==> src/rtl/instruction_fetch.sv <==
// Instruction fetch unit: PC with wrap/redirect feeding a 2-entry prefetch buffer.
// Optional halt-on-opcode behaviour is enabled by defining FETCH_HALT_EN.
module instruction_fetch #(
  parameter int ADDR_WIDTH = 8,
  parameter int DATA_WIDTH = 8,
  parameter int MEM_DEPTH = 6,
  parameter logic [ADDR_WIDTH-1:0] RESET_ADDRESS = '0,
  parameter logic [DATA_WIDTH-1:0] HALT_OPCODE = 8'hFF
) (
  input  logic                  clk,
  input  logic                  reset_n,
  output logic [ADDR_WIDTH-1:0] instruction_address,
  input  logic [DATA_WIDTH-1:0] instruction_data,
  input  logic                  fetch_enable,
  input  logic                  branch_valid,
  input  logic [ADDR_WIDTH-1:0] branch_target,
  output logic                  decode_valid,
  output logic [DATA_WIDTH-1:0] decode_instruction,
  output logic [ADDR_WIDTH-1:0] decode_address,
  input  logic                  decode_ready,
  output logic                  halted
);

  localparam logic [ADDR_WIDTH-1:0] LAST_ADDRESS = ADDR_WIDTH'(MEM_DEPTH - 1);
  localparam logic [ADDR_WIDTH:0]   DEPTH = (ADDR_WIDTH + 1)'(MEM_DEPTH);

  logic [1:0]            count;
  logic [ADDR_WIDTH-1:0] pc;
  logic [DATA_WIDTH-1:0] tail_instruction;
  logic [ADDR_WIDTH-1:0] tail_address;
  logic                  pop;
  logic                  push;
  logic                  halt_hit;
  logic [ADDR_WIDTH-1:0] redirect_pc;
  logic [ADDR_WIDTH-1:0] sequential_pc;

`ifdef FETCH_HALT_EN
  logic halt_state;
  assign halted   = halt_state;
  assign halt_hit = (instruction_data == HALT_OPCODE);
`else
  assign halted   = 1'b0;
  // Constant zero: the halt opcode is an ordinary instruction in this build.
  assign halt_hit = 1'b0 & (instruction_data == HALT_OPCODE);
`endif

  assign instruction_address = pc;
  assign decode_valid  = (count != 2'd0);
  assign pop           = decode_valid && decode_ready;
  assign push          = fetch_enable && !halted && !branch_valid && ((count != 2'd2) || pop);
  assign redirect_pc   = ({1'b0, branch_target} < DEPTH) ? branch_target : RESET_ADDRESS;
  assign sequential_pc = (pc == LAST_ADDRESS) ? '0 : pc + 1'b1;

  always_ff @(posedge clk) begin
    if (!reset_n) begin
      pc                 <= RESET_ADDRESS;
      count              <= 2'd0;
      decode_instruction <= '0;
      decode_address     <= '0;
      tail_instruction   <= '0;
      tail_address       <= '0;
`ifdef FETCH_HALT_EN
      halt_state         <= 1'b0;
`endif
    end else if (branch_valid) begin
      pc    <= redirect_pc;
      count <= 2'd0;
`ifdef FETCH_HALT_EN
      halt_state <= 1'b0;
`endif
    end else begin
      if (push) begin
        // A halt word is stored, but the PC stays parked on its address.
        pc <= halt_hit ? pc : sequential_pc;
`ifdef FETCH_HALT_EN
        halt_state <= halt_hit;
`endif
      end
      case ({push, pop})
        2'b10: begin
          if (count == 2'd0) begin
            decode_instruction <= instruction_data;
            decode_address     <= pc;
          end else begin
            tail_instruction <= instruction_data;
            tail_address     <= pc;
          end
          count <= count + 2'd1;
        end
        2'b01: begin
          if (count == 2'd2) begin
            decode_instruction <= tail_instruction;
            decode_address     <= tail_address;
          end
          count <= count - 2'd1;
        end
        2'b11: begin
          if (count == 2'd1) begin
            decode_instruction <= instruction_data;
            decode_address     <= pc;
          end else begin
            decode_instruction <= tail_instruction;
            decode_address     <= tail_address;
            tail_instruction   <= instruction_data;
            tail_address       <= pc;
          end
        end
        default: ;
      endcase
    end
  end

endmodule
==> config.mk <==
export PLATFORM = ihp-sg13g2
export DESIGN_NAME = instruction_fetch
export DESIGN_NICKNAME = d
export VERILOG_FILES = /design/src/rtl/instruction_fetch.sv
export SDC_FILE = /design/constraint.sdc
export NUM_CORES = 1
export LEC_CHECK = 0
export BUFFER_PORTS_ARGS = -buffer_cell sg13g2_buf_4
export CORE_ASPECT_RATIO = 1.4
export CORE_UTILIZATION = 50
export DETAILED_ROUTE_END_ITERATION = 10
export GPL_TIMING_DRIVEN = 0
export PLACE_DENSITY = 0.86
export SLEW_MARGIN = 15
export SYNTH_ARGS = -nofsm -noshare
export SYNTH_HDL_FRONTEND = slang
export SYNTH_SLANG_ARGS = --single-unit
==> constraint.sdc <==
create_clock -name clk -period 1.1 [get_ports clk]
set_clock_uncertainty 0.05 [all_clocks]
set_input_delay 0.055 -clock clk [delete_from_list [all_inputs] [get_ports clk]]
set_output_delay 0.055 -clock clk [all_outputs]
set_load 0.01 [all_outputs]
==> results of run 1 <==
[cell families after synthesis]
logic type	after synthesis	synth area share [%]
muxes	23	10.0
buffers and inverters	42	9.08
DFF	42	49.5
other	2	0.349
AOI/OAI and AO/OA	50	13.9
and+or+nand+nor	82	17.1
[through the flow]
step	hold slack (ns)	instances	util (%)	cell area, um^2
5_1_grt	0.0297	380	74.0	6020
3_5_place_dp	0.187	340	63.9	5190
3_3_place_gp	0.185	326	62.7	5090
4_1_cts	0.0000823	376	72.3	5870
2_1_floorplan	0.118	282	-	4450
6_report	0.0258	380	74.0	6020
[how the worst max path moves through the flow]
stage / from / end / slack, ns / depth (start not counted)
floorplan: count[1] / instruction_address[7] / 0.05 / 6
global placement: count[0] / decode_instruction[7] / -0.02 / 6
detailed placement: count[1] / decode_instruction[6] / -0.43 / 9
CTS: count[1] / decode_address[5] / -0.07 / 8
global route: count[1] / decode_address[4] / -0.16 / 7
finish: count[1] / decode_address[4] / -0.07 / 8
[synth_stat cells (6+ instances only)]
| master | n | area share [%] |
|---|---|---|
| a221oi_1 | 18 | 6.3 |
| buf_8 | 6 | 3.4 |
| nor2_1 | 11 | 1.9 |
| dfrbpq_1 | 42 | 49 |
| nand3_1 | 6 | 1.3 |
| a21oi_1 | 20 | 4.4 |
| mux2_1 | 23 | 10 |
| inv_1 | 26 | 3.4 |
| nand2_1 | 21 | 3.7 |
| and2_1 | 22 | 4.8 |
[metal layers]
metal / track usage, % / part of all wire (%)
Metal5: 0 / 0
Metal4: 1.09 / 9.6
Metal3: 10.2 / 36
Metal2: 24.2 / 55
[sequential cells by signal (all words and copies together) (netlist names)]
signal and count:
decode_address 8, decode_instruction 8, instruction_address 8, tail_address 8, tail_instruction 8, count 2
[critical path: stages (launching register included)]
cell	delay, ns
dfrbpq_2	0.21
buf_1	0.09
and2_2	0.12
a21o_1	0.11
buf_8	0.09
buf_8	0.08
buf_16	0.07
nand2_1	0.06
a221oi_1	0.15
[cell type report]
| type | count | area [um^2] |
|---|---|---|
| Clock inverter | 6 | 32.7 |
| Sequential cell | 42 | 2060 |
| Inverter | 26 | 142 |
| Multi-Input combinational cell | 155 | 1790 |
| Buffer | 14 | 232 |
| Fill cell | 322 | 2110 |
| Clock buffer | 9 | 131 |
| Timing Repair Buffer | 85 | 1320 |
| Tie cell | 43 | 312 |
[what timing repair did]
item,4_1_cts,5_1_grt
endpoints found under the hold margin,9,2
setup endpoints to repair,38,35
hold buffers,10,1
setup buffers,12,6
resized for setup,40,21
pin swaps,16,4
[cell usage in the layout, fill, tap and decap left out, types with 4 or more instances in the layout]
master and instances:
buf_4 57, tiehi 42, dfrbpq_1 40, inv_1 32, mux2_1 23, buf_1 21
and2_1 20, nand2_1 20, a221oi_1 18, buf_8 14, a21oi_2 12, dlygate4sd3_1 11
nor2_1 10, a21oi_1 9, nand3_1 6, nand2b_1 5, a21o_1 5, nor3_1 5
o21ai_1 4, buf_16 4
[power groups by stage]
stage          sequential [W]  clock [W]  combinational [W]
2_1_floorplan         0.00218          0           0.000146
3_3_place_gp          0.00217          0           0.000287
3_5_place_dp          0.00217          0           0.000307
4_1_cts               0.00215   0.000682           0.000388
5_1_grt               0.00215   0.000747           0.000462
6_report              0.00215   0.000684           0.000424
==> out/metrics.json, run 1 <==
{
  "status": "finished with violations",
  "violations": "negative setup slack",
  "clkSlewWorstSetupHoldPaths_ns": 0.05,
  "rsz_0062_raised_after_global_routing": "true",
  "drive_gt1_share_pct": 25.0,
  "cts.root.buffer_cell": "buf_4",
  "detailedPlace.worstSlack_ns": -0.427,
  "number_of_iterations_in_the_first_detailed_routing_pass": 5,
  "period_share_pct": 106,
  "final_nets": 397,
  "synth.cell_area_um2": 4160,
  "die_x_um": 112,
  "boundaryPins": 47,
  "coreArea_um2": 8130,
  "grt_pass1_vias": 2196,
  "synth_sequential_area_ratio_pct": 49.5,
  "ys_warns": 1,
  "data_arrival_time_of_the_critical_path_ns": 1.20,
  "r2r_end": "decode_address[4]",
  "initialDrtViolationCount": 162,
  "setup_viol_count_final": 19,
  "worst_hold_startpoint": "branch_target[2]",
  "syn_area_per_cell_um2": 17.2,
  "power.ir.vdd_worst_uv": 5170,
  "cp-start-kind": "flop",
  "clock.fmax_ghz": 0.855,
  "power.share.sequential_pct": 66.0,
  "gr-total-overflow": 0,
  "finalWorstSetupSlack_ns": -0.0692,
  "cap_violations": 0,
  "final-max-slew-violation-count": 0,
  "clock_buffer_count_from_cts": 9,
  "p_clk_share_pct": 21.0,
  "grt_first_pass_wirelength_um": 14400,
  "min_delay_path_depth": 4,
  "powerDensity_nw_per_um2": 542,
  "worst_hold_path_type": "in -> reg",
  "sw_frac_of_total_pct": 17.6,
  "fp.dieArea_um2": 16000,
  "area_growth_pct": 44.7,
  "floorplan.initialDensity_pct": 51.1,
  "postSynthRegisterBits": 42,
  "cell_internal_power_dissipation_w": 0.00269,
  "cts_tree": "done",
  "num_rows": 28,
  "critPathCaptureType": "flop",
  "worst-r2r-setup-slack_ns": -0.07,
  "reg2reg_from": "count[1]",
  "totalNegativeSetupSlack_ns": -0.521,
  "grt_max_degree": 9,
  "wl_metal3_um": 3420,
  "dr_wl_metal4_um": 917,
  "port_buffers": 44,
  "relSlewSlack_pct": 89.3,
  "detailroute.via_count": 2225,
  "gpl.final_weighted_congestion": 0.548,
  "antenna_cells": 0,
  "wire_per_inst_um": 25.2,
  "nWellTaps": 0,
  "grtUsageTotal_pct": 8.39,
  "tightest_slew_ns": 0.268,
  "crit_type": "reg -> reg",
  "clock_sinks": 42,
  "post_synth_inst_count": 241,
  "p_leak_nw": 188,
  "main_synth_ff_type": "dfrbpq_1",
  "drt_wl_total_um": 9590,
  "route.antenna.remaining_nets": 0,
  "period_needed_ns": 1.17,
  "clockBufferDepth": 2,
  "design_power_total_w": 0.00326,
  "detailedPlacementHpwl_um": 6220,
  "yosys.cell_types.count": 27,
  "worstRegToRegCells": 8,
  "worst_ep_required_time_ns": 1.13,
  "routedLengthmetal2_um": 5250,
  "chipHeight_um": 143,
  "antenna_violations_before_repair": 0,
  "vias_per_cell": 5.86,
  "clock_latency_ns": 0.23,
  "min_to": "instruction_address[0]",
  "power.net_switching_w": 0.000573,
  "combinationalPowerShare_pct": 13.0,
  "critical_path.max_fanout": 8,
  "pins_over_their_fanout_limit": 0,
  "h_tree_depth": 3,
  "hold_violations": 0,
  "drc_errors_left": 0
}
(Power assumes the default switching activity.)
==> run 2, diff against run 1 <==
--- a/config.mk
+++ b/config.mk
@@ -5,12 +5,13 @@
 export SDC_FILE = /design/constraint.sdc
 export NUM_CORES = 1
 export LEC_CHECK = 0
+export ABC_AREA = 1
 export BUFFER_PORTS_ARGS = -buffer_cell sg13g2_buf_4
 export CORE_ASPECT_RATIO = 1.4
-export CORE_UTILIZATION = 50
+export CORE_UTILIZATION = 51
 export DETAILED_ROUTE_END_ITERATION = 10
 export GPL_TIMING_DRIVEN = 0
-export PLACE_DENSITY = 0.86
+export PLACE_DENSITY = 0.87
 export SLEW_MARGIN = 15
 export SYNTH_ARGS = -nofsm -noshare
 export SYNTH_HDL_FRONTEND = slang
==> out/metrics.json, run 2 <==
{
  "initialDrtViolationCount": {"value": 232, "change": "+43%"},
  "crit_type": "reg -> reg",
  "grt_first_pass_wirelength": {"value": 15200, "unit": "um", "change": "+6.0%"},
  "worst_hold_path_type": "in -> reg",
  "clkSlewWorstSetupHoldPaths": {"value": 0.05, "unit": "ns", "change": "about the same"},
  "clock_buffer_count_from_cts": {"value": 9, "change": "unchanged"},
  "data_arrival_time_of_the_critical_path": {"value": 1.26, "unit": "ns", "change": "+0.06 ns"},
  "synth_sequential_area_ratio": {"value": 47.6, "unit": "%", "change": "-1.9 points"},
  "grtUsageTotal": {"value": 8.90, "unit": "%", "change": "+0.51 points"},
  "grt_pass1_vias": {"value": 2321, "change": "+5.7%"},
  "gpl.final_weighted_congestion": {"value": 0.534, "change": "-2.6%"},
  "vias_per_cell": {"value": 5.44, "change": "-7.0%"},
  "powerDensity": {"value": 522, "unit": "nW/um^2", "change": "-3.7%"},
  "wl_metal3": {"value": 3490, "unit": "um", "change": "+1.9%"},
  "pins_over_their_fanout_limit": {"value": 0, "change": "unchanged"},
  "chipHeight": {"value": 144, "unit": "um", "change": "+0.74%"},
  "synth_top_cell_by_area": "dfrbpq_1",
  "cap_violations": {"value": 0, "change": "unchanged"},
  "grt_max_degree": {"value": 9, "change": "unchanged"},
  "clock_sinks": {"value": 42, "change": "unchanged"},
  "setup_viol_count_final": {"value": 28, "change": "+9"},
  "rsz_0062_raised_after_global_routing": "true",
  "netlist.area_leader.share": {"value": 47.6, "unit": "%", "change": "-1.9 points"},
  "clock_latency": {"value": 0.23, "unit": "ns", "change": "about the same"},
  "gr-total-overflow": {"value": 0, "change": "unchanged"},
  "coreArea": {"value": 8180, "unit": "um^2", "change": "+0.63%"},
  "synth.cell_area": {"value": 4320, "unit": "um^2", "change": "+4.0%"},
  "yosys.cell_types.count": {"value": 26, "change": "-3.7%"},
  "floorplan.initialDensity": {"value": 52.9, "unit": "%", "change": "+1.7 points"},
  "critical_path.max_fanout": {"value": 8, "change": "unchanged"},
  "relSlewSlack": {"value": 92.4, "unit": "%", "change": "+3.1 points"},
  "layout.cell_area.non_filler": {"value": 6220, "unit": "um^2", "change": "+3.3%"},
  "post_synth_inst_count": {"value": 296, "change": "+23%"},
  "nWellTaps": {"value": 0, "change": "unchanged"},
  "ys_top_cells_by_count": "a21oi_1 (42), dfrbpq_1 (42), inv_1 (39)",
  "fill_cells": {"value": 335, "change": "+4.0%"},
  "routedLengthmetal2": {"value": 5950, "unit": "um", "change": "+13%"},
  "antenna_cells": {"value": 0, "change": "unchanged"},
  "ys_top_cells_by_area": "dfrbpq_1 (48%), a21oi_1 (8.8%), nor2b_2 (5.9%)",
  "cp.buffers_inverters": {"value": 3, "change": "-1"},
  "multi_input_combinational_cell_area": {"value": 1910, "unit": "um^2", "change": "+7.0%"},
  "status": "finished with violations",
  "critPathTopFamily": "simple AND/OR/NAND/NOR gates",
  "postPlaceCellArea": {"value": 5350, "unit": "um^2", "change": "+2.9%"},
  "mostFrequentLayoutCells": "buf_4 (56), inv_1 (43), tiehi (42)",
  "cp-start-kind": "flop",
  "antenna_violations_before_repair": {"value": 0, "change": "unchanged"},
  "drc_errors_left": {"value": 0, "change": "unchanged"},
  "cts_tree": "done",
  "seq_area": {"value": 2070, "unit": "um^2", "change": "+0.26%"},
  "mostFrequentLayoutCell": "buf_4",
  "power.ir.vdd_worst": {"value": 3370, "unit": "uV", "change": "-35%"},
  "number_of_iterations_in_the_first_detailed_routing_pass": {"value": 4, "change": "-1"},
  "drt_wl_total": {"value": 10400, "unit": "um", "change": "+8.4%"},
  "worst_ep_required_time": {"value": 1.17, "unit": "ns", "change": "+0.04 ns"},
  "clock.fmax": {"value": 0.839, "unit": "GHz", "change": "-1.9%"},
  "clockBufferDepth": {"value": 2, "change": "unchanged"},
  "violations": "negative setup slack",
  "postSynthRegisterBits": {"value": 42, "change": "unchanged"},
  "detailroute.via_count": {"value": 2461, "change": "+11%"},
  "final_nets": {"value": 469, "change": "+18%"},
  "design_power_total": {"value": 0.00325, "unit": "W", "change": "-0.43%"},
  "final-max-slew-violation-count": {"value": 0, "change": "unchanged"},
  "crit_slowest_cell": "dfrbpq_2",
  "die_x": {"value": 113, "unit": "um", "change": "+0.67%"},
  "route.antenna.remaining_nets": {"value": 0, "change": "unchanged"},
  "cells_along_the_critical_path": "inv_4, nand3_1, nand3_1, nand2_2, nand2_2, buf_8, buf_16, nand2_2, nand2_2, nor2b_2, nor2b_2",
  "num_rows": {"value": 28, "change": "unchanged"},
  "main_synth_ff_type": "dfrbpq_1",
  "finalWorstSetupSlack": {"value": -0.0917, "unit": "ns", "change": "-0.0225 ns"},
  "period_needed": {"value": 1.19, "unit": "ns", "change": "+0.0225 ns"},
  "ys_warns": {"value": 1, "change": "unchanged"},
  "period_share": {"value": 108, "unit": "%", "change": "+2.0 points"},
  "boundaryPins": {"value": 47, "change": "unchanged"},
  "detailedPlacementHpwl": {"value": 6900, "unit": "um", "change": "+11%"},
  "fp.dieArea": {"value": 16200, "unit": "um^2", "change": "+1.4%"},
  "syn_area_per_cell": {"value": 14.6, "unit": "um^2", "change": "-15%"},
  "p_leak": {"value": 176, "unit": "nW", "change": "-6.5%"},
  "drive_gt1_share": {"value": 32.1, "unit": "%", "change": "+7.1 points"},
  "wire_per_inst": {"value": 23.0, "unit": "um", "change": "-8.9%"},
  "critPathCaptureType": "flop",
  "hold_violations": {"value": 0, "change": "unchanged"},
  "worst_path_most_repeated_cell": "nand2_2",
  "cts.root.buffer_cell": "buf_4",
  "h_tree_depth": {"value": 3, "change": "unchanged"},
  "tightest_slew": {"value": 0.192, "unit": "ns", "change": "-0.0766 ns"},
  "dr_wl_metal4": {"value": 961, "unit": "um", "change": "+4.8%"},
  "area_growth_pct": 43.8,
  "critPathMaxStageDelay": {"value": 0.21, "unit": "ns", "change": "about the same"},
  "final_core_util": {"value": 76.0, "unit": "%", "change": "+2.0 points"},
  "port_buffers": {"value": 44, "change": "unchanged"}
}
[run 2: through the flow]
step	instances	setup WS [ns]	TNS, ns	hold slack, ns
2_1_floorplan	337	0.0293	0	0.104
3_3_place_gp	381	-0.0785	-0.740	0.174
3_5_place_dp	393	-0.364	-5.82	0.177
4_1_cts	436	-0.0372	-0.459	0.0171
5_1_grt	452	-0.181	-4.37	0.00159
6_report	452	-0.0917	-1.08	0.0241
[run 2: power breakdown]
part | internal, W | total [W] | switching (W)
sequential | 0.00213 | 0.00215 | 0.0000234
clock | 0.000317 | 0.000675 | 0.000358
combinational | 0.000226 | 0.000418 | 0.000192
total | 0.00267 | 0.00325 | 0.000574
[run 2: worst min-delay path: cells and delay by family]
kind	cells	cell delay, ns
compound gates	2	0.15
buf+inv	1	0.06
[run 2: cells by family after synthesis]
logic type / after synthesis / share of synthesized area, %
simple gates: 128 / 28.2
compound gates: 64 / 13.5
buf+inv: 57 / 9.40
flops: 42 / 47.6
xor+xnor: 3 / 1.01
other cells: 2 / 0.336
[run 2: final timing paths]
kind / cells past startpoint / slack (ns) / end / from
max reg2reg: 11 / -0.09 / decode_instruction[3] / count[0]
max: 11 / -0.09 / decode_instruction[3] / count[0]
min reg2reg: 2 / 0.30 / tail_instruction[3] / tail_instruction[3]
min: 3 / 0.02 / instruction_address[0] / branch_target[0]
[run 2: layer usage]
metal   vias to the layer above  part of all wire [%]  track usage, %
Metal1                     1247                     -               -
Metal2                     1093                    57            26.5
Metal3                      121                    34            10.4
Metal4                        0                   9.2           0.842
Metal5                        -                     0               0
[run 2: final cells by class]
class | count | share of cell area (%)
Clock inverter | 6 | 0.525
Multi-Input combinational cell | 195 | 30.8
Timing Repair Buffer | 101 | 21.4
Tie cell | 43 | 5.02
Inverter | 43 | 4.23
Sequential cell | 42 | 33.2
Clock buffer | 9 | 2.10
Buffer | 13 | 2.66
[run 2: repair_timing]
item | 4_1_cts | 5_1_grt
endpoints found under the setup margin | 35 | 39
pin swaps | 7 | 12
setup buffers | 18 | 18
endpoints found under the hold margin | 9 | 1
gates resized for setup | 36 | 22
hold buffers | 10 | 1
==> run 3, diff against run 2 <==
--- a/config.mk
+++ b/config.mk
@@ -5,13 +5,13 @@
 export SDC_FILE = /design/constraint.sdc
 export NUM_CORES = 1
 export LEC_CHECK = 0
-export ABC_AREA = 1
+export ABC_AREA = 0
 export BUFFER_PORTS_ARGS = -buffer_cell sg13g2_buf_4
 export CORE_ASPECT_RATIO = 1.4
-export CORE_UTILIZATION = 51
+export CORE_UTILIZATION = 55
 export DETAILED_ROUTE_END_ITERATION = 10
 export GPL_TIMING_DRIVEN = 0
-export PLACE_DENSITY = 0.87
+export PLACE_DENSITY = 0.9
 export SLEW_MARGIN = 15
 export SYNTH_ARGS = -nofsm -noshare
 export SYNTH_HDL_FRONTEND = slang
==> constraint.sdc (replaced) <==
create_clock -name clk -period 1.5 [get_ports clk]
set_clock_uncertainty 0.05 [all_clocks]
set_input_delay 0.075 -clock clk [delete_from_list [all_inputs] [get_ports clk]]
set_output_delay 0.075 -clock clk [all_outputs]
set_load 0.01 [all_outputs]
==> out/metrics.json, run 3 (same netlist as run 1, synthesis figures left out) <==
{
  "status": "finished clean",
  "clkSlewWorstSetupHoldPaths": {"value": 0.05, "unit": "ns", "change": "about the same"},
  "worst_hold_path_type": "in -> reg",
  "crit_type": "reg -> reg",
  "sw_frac_of_total": {"value": 16.8, "unit": "%", "change": "-0.91 points"},
  "nWellTaps": {"value": 0, "change": "unchanged"},
  "fp.dieArea": {"value": 15000, "unit": "um^2", "change": "-7.9%"},
  "floorplan.initialDensity": {"value": 58.0, "unit": "%", "change": "+5.1 points"},
  "critPathCaptureType": "flop",
  "h_tree_depth": {"value": 3, "change": "unchanged"},
  "detailedPlacementHpwl": {"value": 6250, "unit": "um", "change": "-9.5%"},
  "drc_errors_left": {"value": 0, "change": "unchanged"},
  "relSlewSlack": {"value": 88.8, "unit": "%", "change": "-3.6 points"},
  "clock.fmax": {"value": 0.702, "unit": "GHz", "change": "-16%"},
  "rsz_0062_raised_after_global_routing": "false",
  "area_growth_pct": 32.8,
  "powerDensity": {"value": 418, "unit": "nW/um^2", "change": "-20%"},
  "min_delay_path_depth": {"value": 3, "change": "unchanged"},
  "boundaryPins": {"value": 47, "change": "unchanged"},
  "p_leak": {"value": 142, "unit": "nW", "change": "-19%"},
  "clock_sinks": {"value": 42, "change": "unchanged"},
  "mostFrequentLayoutCells": "buf_4 (55), dfrbpq_1 (42), tiehi (42)",
  "power.share.sequential": {"value": 68.2, "unit": "%", "change": "+1.9 points"},
  "coreArea": {"value": 7170, "unit": "um^2", "change": "-12%"},
  "pins_over_their_fanout_limit": {"value": 0, "change": "unchanged"},
  "critical_path.max_fanout": {"value": 8, "change": "unchanged"},
  "grt_pass1_vias": {"value": 2023, "change": "-13%"},
  "totalNegativeSetupSlack": {"value": 0, "unit": "ns", "change": "+1.08 ns"},
  "mostFrequentLayoutCell": "buf_4",
  "tightest_slew": {"value": 0.282, "unit": "ns", "change": "+0.0899 ns"},
  "gr-total-overflow": {"value": 0, "change": "unchanged"},
  "crit_slowest_cell": "dfrbpq_1",
  "detailroute.via_count": {"value": 2047, "change": "-17%"},
  "cells_along_the_critical_path": "buf_8, buf_2, mux2_1, a22oi_1, buf_2, buf_8, buf_2, a21oi_1, a221oi_1",
  "data_arrival_time_of_the_critical_path": {"value": 1.46, "unit": "ns", "change": "+0.20 ns"},
  "power.ir.vdd_worst": {"value": 2520, "unit": "uV", "change": "-25%"},
  "cts.root.buffer_cell": "buf_4",
  "wire_per_inst": {"value": 23.0, "unit": "um", "change": "-0.17%"},
  "grtUsageTotal": {"value": 8.02, "unit": "%", "change": "-0.87 points"},
  "clock_latency": {"value": 0.23, "unit": "ns", "change": "about the same"},
  "vias_per_cell": {"value": 5.62, "change": "+3.3%"},
  "cts_tree": "done",
  "p_clk_share": {"value": 21.1, "unit": "%", "change": "+0.3 points"},
  "worst_ep_required_time": {"value": 1.53, "unit": "ns", "change": "+0.36 ns"},
  "grt_max_degree": {"value": 9, "change": "unchanged"},
  "cell_internal_power_dissipation": {"value": 0.00192, "unit": "W", "change": "-28%"},
  "fin_hold_ws": {"value": 0.00599, "unit": "ns", "change": "-0.0182 ns"},
  "power.net_switching": {"value": 0.000387, "unit": "W", "change": "-32%"},
  "initialDrtViolationCount": {"value": 134, "change": "-42%"},
  "combinationalPowerShare": {"value": 10.7, "unit": "%", "change": "-2.2 points"},
  "chipHeight": {"value": 138, "unit": "um", "change": "-4.2%"},
  "antenna_violations_before_repair": {"value": 0, "change": "unchanged"},
  "design_power_total": {"value": 0.00231, "unit": "W", "change": "-29%"},
  "route.antenna.remaining_nets": {"value": 0, "change": "unchanged"},
  "min_to": "decode_instruction[0]",
  "antenna_cells": {"value": 0, "change": "unchanged"},
  "die_x": {"value": 108, "unit": "um", "change": "-3.8%"},
  "detailedPlace.worstSlack": {"value": -0.00901, "unit": "ns", "change": "+0.355 ns"},
  "grt_first_pass_wirelength": {"value": 13300, "unit": "um", "change": "-13%"},
  "num_rows": {"value": 26, "change": "-7.1%"},
  "final_nets": {"value": 381, "change": "-19%"},
  "drive_gt1_share": {"value": 20.3, "unit": "%", "change": "-12 points"},
  "clock_buffer_count_from_cts": {"value": 9, "change": "unchanged"},
  "cp-start-kind": "flop",
  "worst_hold_startpoint": "reset_n",
  "period_needed": {"value": 1.43, "unit": "ns", "change": "+0.234 ns"},
  "critPathMaxStageDelay": {"value": 0.19, "unit": "ns", "change": "-0.02 ns"},
  "port_buffers": {"value": 44, "change": "unchanged"},
  "hold_violations": {"value": 0, "change": "unchanged"},
  "cap_violations": {"value": 0, "change": "unchanged"},
  "gpl.final_weighted_congestion": {"value": 0.552, "change": "+3.5%"},
  "setup_viol_count_final": {"value": 0, "change": "-100%"},
  "final-max-slew-violation-count": {"value": 0, "change": "unchanged"},
  "worst-r2r-setup-slack": {"value": 0.07, "unit": "ns", "change": "+0.17 ns"},
  "reg2reg_from": "count[1]",
  "worst_path_most_repeated_cell": "buf_2",
  "worstRegToRegCells": {"value": 9, "change": "-2"},
  "drt_wl_total": {"value": 8360, "unit": "um", "change": "-20%"},
  "period_share": {"value": 95.0, "unit": "%", "change": "-13 points"},
  "r2r_end": "decode_instruction[4]",
  "number_of_iterations_in_the_first_detailed_routing_pass": {"value": 4, "change": "unchanged"},
  "clockBufferDepth": {"value": 2, "change": "unchanged"},
  "finalWorstSetupSlack": {"value": 0.0746, "unit": "ns", "change": "+0.166 ns"}
}
==> run 3: worst max-delay path: cells and delay by family (launching register included) <==
| family | cells | cell delay [ns] |
|---|---|---|
| buf+inv | 5 | 0.55 |
| compound gates | 3 | 0.31 |
| flops | 1 | 0.19 |
| mux | 1 | 0.17 |
==> run 3: through the flow <==
step,util [%],std cells,instance area [um^2]
global route,77.0,364,5520
finish,77.0,364,5520
global placement,71.0,326,5090
detailed placement,72.4,340,5190
floorplan,-,282,4450
CTS,76.8,364,5510
==> run 3: power groups by stage <==
stage / Clock [W] / Sequential [W] / Combinational (W)
2_1_floorplan: 0 / 0.00160 / 0.000107
3_3_place_gp: 0 / 0.00159 / 0.000211
3_5_place_dp: 0 / 0.00159 / 0.000226
4_1_cts: 0.000499 / 0.00157 / 0.000243
5_1_grt: 0.000551 / 0.00158 / 0.000270
6_report: 0.000487 / 0.00157 / 0.000248
==> run 3: how the worst max path moves through the flow <==
stage / start / end / slack, ns / cells past startpoint
after global routing: count[1] / decode_instruction[6] / 0.02 / 9
final: count[1] / decode_instruction[4] / 0.07 / 9
after detailed placement: count[1] / decode_instruction[4] / -0.009 / 9
after CTS: count[1] / tail_instruction[7] / 0.01 / 9
after floorplan: count[1] / instruction_address[7] / 0.45 / 6
after global placement: count[0] / decode_instruction[7] / 0.39 / 6
==> run 3: what timing repair did <==
| action | CTS | global route |
|---|---|---|
| setup endpoints to repair | 11 | 20 |
| hold buffers | 9 | 0 |
| hold endpoints to repair | 9 | 0 |
| setup buffers | 0 | 0 |
| pin swaps | 0 | 0 |
| gates resized for setup | 3 | 5 |
==> run 3: final cells by class <==
| class | count | area [um^2] |
|---|---|---|
| timing repair buffer | 67 | 902 |
| multi-input combinational | 155 | 1710 |
| fill | 307 | 1650 |
| inverter | 26 | 142 |
| clock inverter | 6 | 32.7 |
| sequential | 42 | 2060 |
| clock buffer | 9 | 131 |
| buffer | 16 | 236 |
| tie | 43 | 312 |
==> run 3: metal layers <==
| metal | GRT usage, % | part of all wire, % | wire [um] | vias up |
|---|---|---|---|---|
| Metal1 | - | - | - | 1063 |
| Metal4 | 0.223 | 5.4 | 454 | 0 |
| Metal5 | 0 | 0 | 0 | - |
| Metal2 | 23.9 | 56 | 4670 | 916 |
| Metal3 | 10.0 | 39 | 3230 | 68 |
